--- src/rtl/mix_columns_seq.sv ---
// Sequential AES (Inv)MixColumns, one column per cycle, IDLE/BUSY/DONE.
// Define MIX_COLUMNS_INV_EN to build the inverse transform selected by i_inv.
module mix_columns_seq (
  input  logic         i_clk,
  input  logic         i_rst_n,
  input  logic         i_valid,
  output logic         o_ready,
  input  logic [127:0] i_state,
  input  logic         i_inv,
  output logic         o_valid,
  input  logic         i_ready,
  output logic [127:0] o_state
);

  typedef enum logic [1:0] {
    IDLE = 2'd0,
    BUSY = 2'd1,
    DONE = 2'd2
  } fsm_e;

  fsm_e         fsm_q, fsm_d;
  logic [1:0]   col_q, col_d;
  logic [127:0] work_q, work_d;
  logic [31:0]  col_in, col_out;
  logic         accept;

  function automatic logic [7:0] xt(
    input logic [7:0] b
  );
    return {b[6:0], 1'b0} ^ (b[7] ? 8'h1b : 8'h00);
  endfunction

  function automatic logic [31:0] col_fwd(
    input logic [31:0] c
  );
    logic [7:0] a0, a1, a2, a3;
    logic [7:0] d0, d1, d2, d3;
    a0 = c[31:24];
    a1 = c[23:16];
    a2 = c[15:8];
    a3 = c[7:0];
    d0 = xt(a0);
    d1 = xt(a1);
    d2 = xt(a2);
    d3 = xt(a3);
    return {d0 ^ d1 ^ a1 ^ a2 ^ a3,
            a0 ^ d1 ^ d2 ^ a2 ^ a3,
            a0 ^ a1 ^ d2 ^ d3 ^ a3,
            d0 ^ a0 ^ a1 ^ a2 ^ d3};
  endfunction

`ifdef MIX_COLUMNS_INV_EN
  logic inv_q, inv_d;

  // 9=x8^1, 11=x8^x2^1, 13=x8^x4^1, 14=x8^x4^x2
  function automatic logic [31:0] col_inv(
    input logic [31:0] c
  );
    logic [7:0] a [4];
    logic [7:0] m9 [4];
    logic [7:0] mb [4];
    logic [7:0] md [4];
    logic [7:0] me [4];
    logic [7:0] x2, x4, x8;
    a[0] = c[31:24];
    a[1] = c[23:16];
    a[2] = c[15:8];
    a[3] = c[7:0];
    for (int i = 0; i < 4; i++) begin
      x2 = xt(a[i]);
      x4 = xt(x2);
      x8 = xt(x4);
      m9[i] = x8 ^ a[i];
      mb[i] = x8 ^ x2 ^ a[i];
      md[i] = x8 ^ x4 ^ a[i];
      me[i] = x8 ^ x4 ^ x2;
    end
    return {me[0] ^ mb[1] ^ md[2] ^ m9[3],
            m9[0] ^ me[1] ^ mb[2] ^ md[3],
            md[0] ^ m9[1] ^ me[2] ^ mb[3],
            mb[0] ^ md[1] ^ m9[2] ^ me[3]};
  endfunction

  assign col_out = inv_q ? col_inv(col_in) : col_fwd(col_in);

  always_comb begin
    inv_d = inv_q;
    if (accept) inv_d = i_inv;
  end

  always_ff @(posedge i_clk or negedge i_rst_n) begin
    if (!i_rst_n) inv_q <= 1'b0;
    else          inv_q <= inv_d;
  end
`else
  logic unused_inv;
  assign unused_inv = i_inv;
  assign col_out    = col_fwd(col_in);
`endif

  assign accept = (fsm_q == IDLE) && i_valid;

  always_ff @(posedge i_clk or negedge i_rst_n) begin
    if (!i_rst_n) fsm_q <= IDLE;
    else          fsm_q <= fsm_d;
  end

  always_comb begin
    fsm_d = fsm_q;
    unique case (fsm_q)
      IDLE:    if (i_valid) fsm_d = BUSY;
      BUSY:    if (col_q == 2'd3) fsm_d = DONE;
      DONE:    if (i_ready) fsm_d = IDLE;
      default: fsm_d = IDLE;
    endcase
  end

  always_comb begin
    o_ready = (fsm_q == IDLE) && i_rst_n;
    o_valid = (fsm_q == DONE);
    o_state = work_q;
  end

  always_comb begin
    unique case (col_q)
      2'd0:    col_in = work_q[127:96];
      2'd1:    col_in = work_q[95:64];
      2'd2:    col_in = work_q[63:32];
      default: col_in = work_q[31:0];
    endcase
  end

  // Working register: load on accept, overwrite one column per BUSY cycle
  always_comb begin
    work_d = work_q;
    col_d  = col_q;
    if (accept) begin
      work_d = i_state;
      col_d  = 2'd0;
    end else if (fsm_q == BUSY) begin
      col_d = col_q + 2'd1;
      unique case (col_q)
        2'd0:    work_d[127:96] = col_out;
        2'd1:    work_d[95:64]  = col_out;
        2'd2:    work_d[63:32]  = col_out;
        default: work_d[31:0]   = col_out;
      endcase
    end
  end

  always_ff @(posedge i_clk or negedge i_rst_n) begin
    if (!i_rst_n) begin
      work_q <= '0;
      col_q  <= 2'd0;
    end else begin
      work_q <= work_d;
      col_q  <= col_d;
    end
  end

endmodule

--- config.mk ---
export PLATFORM = asap7
export DESIGN_NAME = mix_columns_seq
export DESIGN_NICKNAME = d
export VERILOG_FILES = /design/src/rtl/mix_columns_seq.sv
export SDC_FILE = /design/constraint.sdc
export NUM_CORES = 1
export LEC_CHECK = 0
export ABC_AREA = 1
export CAP_MARGIN = 20
export CORE_ASPECT_RATIO = 0.5
export CORE_MARGIN = 1
export CORE_UTILIZATION = 39
export CORNER = WC
export CTS_CLUSTER_SIZE = 30
export DETAILED_ROUTE_END_ITERATION = 7
export DONT_BUFFER_PORTS = 1
export GPL_TIMING_DRIVEN = 0
export HOLD_SLACK_MARGIN = 12.0
export PLACE_DENSITY = 0.56
export SYNTH_ARGS = -nofsm -noshare
export SYNTH_HDL_FRONTEND = slang
export SYNTH_SLANG_ARGS = --single-unit
--- constraint.sdc ---
# times in ps, capacitances in fF
create_clock -name i_clk -period 1130 [get_ports i_clk]
set_input_delay 169.5 -clock i_clk [delete_from_list [all_inputs] [get_ports i_clk]]
set_output_delay 169.5 -clock i_clk [all_outputs]
set_load 0.5 [all_outputs]
==> qor.txt, run 1 <==
M4 wire len: 760 um
DR top layer: M6
Worst-skew pair later-pin latency: 121 ps
Final Hold Viols: 0
Avg WL per Cell: 3.62 um
Total die area: 521 um2
Max_slew headroom: 0.345
Final WL: 5.84 mm
Vert. Die Dim: 16.7 um
# hold bufs at CTS: 0
Final setup viols: 0
Gr usage total: 0.134
Cts bufs inserted: 17
Routed wl M3: 2.52 mm
Vias: 13.5k
Core box area: 419 um2
Max-Cap Viols: 0
Wl on M2: 2.22 mm
Clk buf depth: 2
RePlAce Congestion: 0.610
Clk_skew: 12.8 ps
Reg2reg path depth: 14
CTS root buf: BUFx8
Vias per cell: 8.40
Initial Utilization: 0.400
Pin count of the biggest net entering global routing: 134
Clk pin slew, worst setup/hold paths: 24 ps
Required time of the critical path: 1208 ps
Most common cell in the netlist: INVx1
Die X: 31.3 um
Gate Count Post-Synth: 1315
Top post-synthesis cells by count: INVx1 (219), AOI21x1 (164), NOR2x1 (148), DFFASRHQNx1 (132), NAND2x1 (128)
Ports: 263
Detail Route Antenna Nets: 0
Vias in the first global route: 11.8k
Area Growth Syn to Fin: 11.1%
Max Slew Vio Count: 0
FFs w/ async S/R, synth: 1.00
Total iterations of the first detailed-routing run: 4
Cell area after synthesis: 167 um2
Post-synth top area share: 0.299
IO Port Bufs: 0
Crit Path Class: reg -> reg
DR iter-0 viols: 209
Sequential fraction of the synthesis area: 0.299
Status: complete, no violations
Yosys reg bits: 132
H-Tree Depth: 4
RSZ-0062 raised after global routing: no
Area leader, netlist: DFFASRHQNx1
Fin crit period: 707 ps
Most used DFF post-synth: DFFASRHQNx1
Global-route wire length before repair: 8.07 mm
Post-synthesis average cell area: 0.127 um2
Post-DP HPWL: 4.51 mm
Tightest Pin Transition: 209 ps
Rows: 53
Sink Count: 132
Distinct cells, synth: 33
Fin nets: 1598
Fmax: 1.41 GHz
Worst Hold Class: in -> async
Postcts setup bufs: 0
Share of cells above drive strength 1: 0.181
DRC Markers: 0
Final cycle utilization of the critical path: 0.626
Largest cells by area after synthesis: DFFASRHQNx1 (30%), AOI21x1 (11%), OAI21x1 (8.6%)
GRT overflow: 0
Critical path fanouts, max: 10
Number of synthesis warnings: 1
N_diodes: 0
CP endpoint kind: flop
Cts repair resizes: 0
Sum Neg Setup Slack: 0 ps
TritonCTS clock tree: done
Arrival @ worst endpoint: 785 ps
Critical path launch point type: flop
## worst max-delay path, stage by stage, from the launching register on
cell         delay (ps)
DFFASRHQNx1          92
BUFx6f               40
INVx1                18
BUFx3                55
NAND2x2              65
NOR2x1               31
NOR2x1               27
NAND2x1              65
BUFx3                73
NAND2x1              34
AOI21x1              32
INVx1                24
AOI21x1              22
OAI21x1              45
OAI21x1              28
## metrics by stage
| step | hold WS (ps) | cell area, um2 | utilization | setup slack [ps] | instances |
|---|---|---|---|---|---|
| finish | 16.3 | 186 | 0.444 | 423 | 1611 |
| global route | 12.9 | 186 | 0.444 | 405 | 1611 |
| CTS | 16.0 | 186 | 0.444 | 434 | 1611 |
| detailed placement | 110 | 177 | 0.423 | 440 | 1579 |
| global placement | 109 | 177 | 0.423 | 446 | 1579 |
| floorplan | 103 | 173 | - | 562 | 1446 |
## layout by cell type, fill, tap and decap left out, types with 5 or more instances in the layout
master,instances
AND3x1,26
BUFx16f,16
BUFx2,55
XOR2x2,60
NAND2x2,11
AOI22x1,78
AOI21x1,164
DFFASRHQNx1,132
NOR3x1,35
CKINVDCx5p33,5
NAND2x1,128
XNOR2x2,11
TIEHIx1,132
BUFx3,8
OAI21x1,124
NAND3x1,12
AND2x2,23
NOR2x1,148
OAI22x1,7
OA21x2,47
INVx1,219
## layout make-up
cell class                 instances  area [um2]
clock buffer                      17        5.31
buffer                            72        6.39
fill                            2218         233
multi-input combinational        885         101
tap                              133        3.88
sequential                       132        50.0
tie                              132        5.77
clock inverter                    15        3.70
inverter                         225        9.97
## state kept, by name, indices dropped and copies added, names as in the netlist
name	count
o_state	128
fsm_q	2
col_q	2
## layer usage
metal | GRT usage | up-vias
M7 | 0 | -
M6 | 0 | 0
M5 | 0.0437 | 8
M4 | 0.0565 | 289
M3 | 0.242 | 1189
M2 | 0.319 | 7639
M1 | - | 4412
## cell families after synthesis
family                    synth area share
other                             0.000261
buffers and inverters               0.0977
AOI/OAI and AO/OA                    0.306
and+or+nand+nor                      0.228
DFF                                  0.299
xor gates and xnor gates            0.0690
## path summary, 6_finish.rpt
check | startpoint | end | slack (ps)
min reg2reg | o_state[65] | o_state[65] | 109
max | col_q[1] | o_state[103] | 423
max in group asynchronous | i_rst_n | o_state[123] | 1026
min | i_rst_n | o_state[105] | 16
max reg2reg | col_q[1] | o_state[103] | 423
min in group i_clk | i_state[39] | o_state[39] | 47
Power of run 1 is not shown: default switching activity piles up to over one toggle a cycle in this logic, so the estimate is an artifact.
==> run 2: changes to the inputs <==
- PLACE_DENSITY: 0.56 -> 0.58
- clock period: 1130 -> 575 ps (I/O delays scaled with it)
==> run 2 against run 1 <==
  * Maximum frequency is 16% higher
  * Core utilization is 8.0 points higher
  * The flow now finishes with violations (negative setup slack)
  * Flip-flop and latch count stayed put
  * Via count is 13% higher
  * Highest routed layer unchanged
  * Clock skew is 2.2 ps lower
==> qor.txt, run 2 (synthesized netlist as in run 1, its figures left out) <==
Commonest non-fill, non-tap cell in the layout: BUFx2
IO Port Bufs: 0 (unchanged)
Vias in the first global route: 13.6k (+15%)
CTS root buf: BUFx8
Share of cells above drive strength 1: 0.382 (+0.201)
Critical path launch point type: flop
Vert. Die Dim: 16.7 um (unchanged)
Vias per cell: 7.82 (-6.9%)
Worst-skew pair later-pin latency: 119 ps (-2 ps)
N_diodes: 0 (unchanged)
Initial Utilization: 0.400 (unchanged)
Die X: 31.3 um (unchanged)
Post-DP HPWL: 4.47 mm (-0.92%)
Fill count: 2173 (-2.0%)
Cts bufs inserted: 17 (unchanged)
Final setup viols: 127 (+127)
GRT overflow: 0 (unchanged)
Area Growth Syn to Fin: 31.2%
Final Hold Viols: 0 (unchanged)
Total die area: 521 um2 (unchanged)
Commonest non-fill, non-tap cells in the layout: BUFx2 (329), INVx1 (206), AOI21x1 (164)
Max_slew headroom: 0.501 (+0.155)
Reg2reg path depth: 14 (unchanged)
RePlAce Congestion: 0.631 (+3.5%)
Final instance area: 220 um2 (+18%)
Worst Hold Class: in -> async
Detail Route Antenna Nets: 0 (unchanged)
Wl on M2: 2.08 mm (-6.1%)
Fin nets: 1941 (+21%)
H-Tree Depth: 4 (unchanged)
Final cycle utilization of the critical path: 1.06 (+0.437)
Total iterations of the first detailed-routing run: 4 (unchanged)
Clk pin slew, worst setup/hold paths: 22 ps (-2 ps)
TritonCTS clock tree: done
Max reg flops: 128 (unchanged)
Critical path fanouts, max: 8 (-2)
Cell area after placement: 177 um2 (unchanged)
Failing checks: negative setup slack
Global-route wire length before repair: 8.54 mm (+5.8%)
M4 wire len: 981 um (+29%)
Gr usage total: 0.140 (+0.00647)
Status: finished with violations
Ports: 263 (unchanged)
Sink Count: 132 (unchanged)
Routed wl M3: 2.79 mm (+11%)
Rows: 53 (unchanged)
DRC Markers: 0 (unchanged)
Avg WL per Cell: 3.14 um (-13%)
Worst Setup Slack, final: -36.0 ps (-459 ps)
RSZ-0062 raised after global routing: yes
DR iter-0 viols: 266 (+27%)
Vias: 15.3k (+13%)
Crit Path Class: reg -> reg
Max Slew Vio Count: 0 (unchanged)
Core box area: 419 um2 (unchanged)
Tightest Pin Transition: 160 ps (-49.7 ps)
Max-Cap Viols: 0 (unchanged)
Required time of the critical path: 653 ps (-555 ps)
Fin crit period: 611 ps (-95.9 ps)
Final WL: 6.14 mm (+5.2%)
Clk buf depth: 2 (unchanged)
Fmax: 1.64 GHz (+16%)
Arrival @ worst endpoint: 689 ps (-96 ps)
Post-placement setup slack: -122 ps (-563 ps)
Clk_skew: 10.6 ps (-2.19 ps)
CP endpoint kind: flop
Pin count of the biggest net entering global routing: 133 (-0.75%)
Post-layout util: 0.525 (+0.0804)
-- run 2: routing by layer --
layer,up-vias,GRT usage,share of wire
M4,295,0.0723,0.16
M3,1430,0.267,0.45
M7,-,0,0
M2,8461,0.315,0.34
M6,0,0,0.00016
M1,5096,-,-
M5,2,0.0370,0.046
-- run 2: worst max-delay path, cell delays in order (launching register included) --
cell         delay (ps)
DFFASRHQNx1          96
BUFx6f               41
BUFx12f              31
NAND2x2              51
BUFx3                48
BUFx6f               28
NOR2x2               15
NOR2x1               27
NAND2x2              29
XOR2x2               55
XOR2x2               58
INVx2                15
NAND2x2              20
NAND2x2              23
AOI21x1              22
-- run 2: final cells by class --
cell class | instances | area [um2] | share of cell area
multi-input combinational | 886 | 106 | 0.481
sequential | 132 | 50.0 | 0.228
timing repair buffer | 342 | 28.8 | 0.131
inverter | 225 | 10.2 | 0.0466
buffer | 72 | 7.19 | 0.0327
tie | 132 | 5.77 | 0.0263
clock buffer | 19 | 5.72 | 0.0260
tap | 133 | 3.88 | 0.0176
clock inverter | 13 | 2.42 | 0.0110
-- run 2: stage by stage --
step                      hold WS [ps]  std cells  setup TNS, ps
after floorplan                   58.0       1446              0
after global placement            61.7       1579          -8801
after detailed placement          61.8       1579          -9828
after CTS                         13.0       1917          -2650
after global routing              15.4       1954          -3965
final                             16.1       1954          -2355
-- run 2: final timing paths --
kind,start,endpoint,slack (ps)
min in group i_clk,i_state[39],o_state[39],17
hold / removal,i_rst_n,o_state[104],16
setup reg to reg,col_q[1],o_state[90],-36
hold reg to reg,o_state[73],o_state[73],111
setup / recovery,col_q[1],o_state[90],-36
max in group asynchronous,i_rst_n,o_state[54],418
-- run 2: timing repair --
item / CTS / global route
setup buffers: 75 / 34
hold endpoints to repair: 261 / 24
pin swaps: 134 / 82
hold buffers: 227 / 1
gates cloned: 4 / 1
endpoints found under the setup margin: 128 / 128
Power of run 2 is left out for the same reason.
==> run 3: changes to the inputs <==
- RECOVER_POWER: not set -> 25
==> run 3 against run 2 <==
  * The flow finishes with violations (max-slew violations, negative setup slack)
  * Largest cell class unchanged
  * Cell count unchanged
  * Die area unchanged
  * Count of clock-buffer cells in the layout unchanged
  * Critical endpoint is now o_state[103]
  * Maximum frequency about the same
  * First-iteration DRC count decreased by 11%
==> qor.txt, run 3 (synthesized netlist as in run 1, its figures left out) <==
Max-Cap Viols: 0 (unchanged)
Detail Route Antenna Nets: 0 (unchanged)
Cts bufs inserted: 17 (unchanged)
CTS root buf: BUFx8
Vert. Die Dim: 16.7 um (unchanged)
Vias in the first global route: 13.6k (unchanged)
N_diodes: 0 (unchanged)
Setup crit start: col_q[1]
Fmax: 1.64 GHz (about the same)
Fin crit period: 611 ps (-0.276 ps)
Clk pin slew, worst setup/hold paths: 22 ps (about the same)
RePlAce Congestion: 0.631 (unchanged)
Worst Hold Class: in -> reg
H-Tree Depth: 4 (unchanged)
Gr usage total: 0.140 (unchanged)
Reg2reg path depth: 14 (unchanged)
IO Port Bufs: 0 (unchanged)
Fill count: 2179 (+0.28%)
Cell area after placement: 177 um2 (unchanged)
Final setup viols: 126 (-0.79%)
Worst-skew pair later-pin latency: 119 ps (about the same)
Final instance area: 219 um2 (-0.38%)
Final WL: 6.14 mm (about the same)
Vias per cell: 7.82 (about the same)
Routed wl M3: 2.79 mm (-0.18%)
Rows: 53 (unchanged)
Critical path launch point type: flop
DRC Markers: 0 (unchanged)
Avg WL per Cell: 3.14 um (about the same)
Hold path startpoint: i_state[39]
Die X: 31.3 um (unchanged)
M4 wire len: 991 um (+1.0%)
Post-placement setup slack: -122 ps (unchanged)
Wl on M2: 2.08 mm (-0.19%)
Max reg flops: 128 (unchanged)
Ports: 263 (unchanged)
CP endpoint kind: flop
Max Slew Vio Count: 110 (+110)
Arrival @ worst endpoint: 688 ps (about the same)
Required time of the critical path: 653 ps (about the same)
Commonest non-fill, non-tap cells in the layout: BUFx2 (332), INVx1 (206), AOI21x1 (164)
TritonCTS clock tree: done
Critical path fanouts, max: 8 (unchanged)
Global-route wire length before repair: 8.54 mm (unchanged)
Area Growth Syn to Fin: 30.7%
R2R Setup Slk: -36 ps (about the same)
Worst Hold Endpoint: o_state[39]
Initial Utilization: 0.400 (unchanged)
Fin nets: 1941 (unchanged)
Clk_skew: 10.6 ps (-0.00910 ps)
Final cycle utilization of the critical path: 1.06 (about the same)
Share of cells above drive strength 1: 0.382 (unchanged)
RSZ-0062 raised after global routing: yes
DR iter-0 viols: 238 (-11%)
Worst path most repeated cell: BUFx6f
Max_slew headroom: -0.360 (-0.861)
Crit Path Class: reg -> reg
Worst Setup Slack, final: -35.8 ps (+0.276 ps)
GRT overflow: 0 (unchanged)
Hold Slack: 17.5 ps (+1.43 ps)
Commonest non-fill, non-tap cell in the layout: BUFx2
Final Hold Viols: 0 (unchanged)
Reg-to-Reg Start: col_q[1]
CP Buf/Inv Count: 5 (unchanged)
Clk buf depth: 2 (unchanged)
Hold Path Stages: 4
CP max stage delay: 95 ps (about the same)
Total iterations of the first detailed-routing run: 3 (-1)
CP Cell Sequence: BUFx6f -> BUFx12f -> NAND2x2 -> BUFx6f -> NOR2x2 -> NOR2x1 -> NAND2x2 -> BUFx6f -> XOR2x2 -> NOR2x1 -> NOR3x1 -> OAI21x1 -> BUFx6f -> OAI21x1
Reg-to-Reg End: o_state[103]
Sink Count: 132 (unchanged)
Tightest Pin Transition: 435 ps (+275 ps)
CP max-delay cell: DFFASRHQNx1
Vias: 15.3k (-0.033%)
Post-DP HPWL: 4.47 mm (unchanged)
Total die area: 521 um2 (unchanged)
Status: finished with violations
Failing checks: max-slew violations, negative setup slack
Delay-heaviest family, CP: buffers and inverters
Pin count of the biggest net entering global routing: 133 (unchanged)
Core box area: 419 um2 (unchanged)
==> run 3: cell type report <==
cell class                      count  area (um2)  area share
Sequential cell                   132        50.0       0.229
Clock inverter                     13        2.42      0.0111
Buffer                             72        7.19      0.0328
Timing Repair Buffer              342        27.9       0.128
Inverter                          225        10.2      0.0468
Clock buffer                       19        5.72      0.0261
Multi-Input combinational cell    886         106       0.483
Tie cell                          132        5.77      0.0264
Tap cell                          133        3.88      0.0177
==> run 3: through the flow <==
| step | setup TNS, ps | std cells | util |
|---|---|---|---|
| after floorplan | 0 | 1446 | - |
| after global placement | -8801 | 1579 | 0.423 |
| after detailed placement | -9828 | 1579 | 0.423 |
| after CTS | -2650 | 1917 | 0.513 |
| after global routing | -3965 | 1954 | 0.523 |
| final | -2181 | 1954 | 0.523 |
==> run 3: worst max path at each step <==
stage | cells past startpoint | slack, ps | to
global placement | 14 | -111 | o_state[103]
CTS | 13 | -43 | o_state[111]
floorplan | 14 | 7 | o_state[115]
finish | 14 | -36 | o_state[103]
detailed placement | 14 | -122 | o_state[103]
global route | 14 | -48 | o_state[103]
==> run 3: worst register-to-register path: stages, from the launching register on <==
cell and delay (ps):
DFFASRHQNx1 95, BUFx6f 41, BUFx12f 31, NAND2x2 51
BUFx6f 55, NOR2x2 14, NOR2x1 25, NAND2x2 33
BUFx6f 42, XOR2x2 63, NOR2x1 23, NOR3x1 20
OAI21x1 20, BUFx6f 36, OAI21x1 22
==> run 3: routing by layer <==
metal	track usage	share of wire	vias up
M7	0	0	-
M6	0	0.00081	2
M5	0.0370	0.044	6
M4	0.0723	0.16	288
M3	0.267	0.45	1448
M2	0.315	0.34	8439
M1	-	-	5096
==> run 3: timing repair <==
action / 4_1_cts / 5_1_grt
setup endpoints to repair: 128 / 128
hold buffers: 227 / 1
endpoints found under the hold margin: 261 / 24
pin swaps: 134 / 82
setup buffers: 75 / 34
cloned: 4 / 1
Power of run 3 is left out for the same reason.
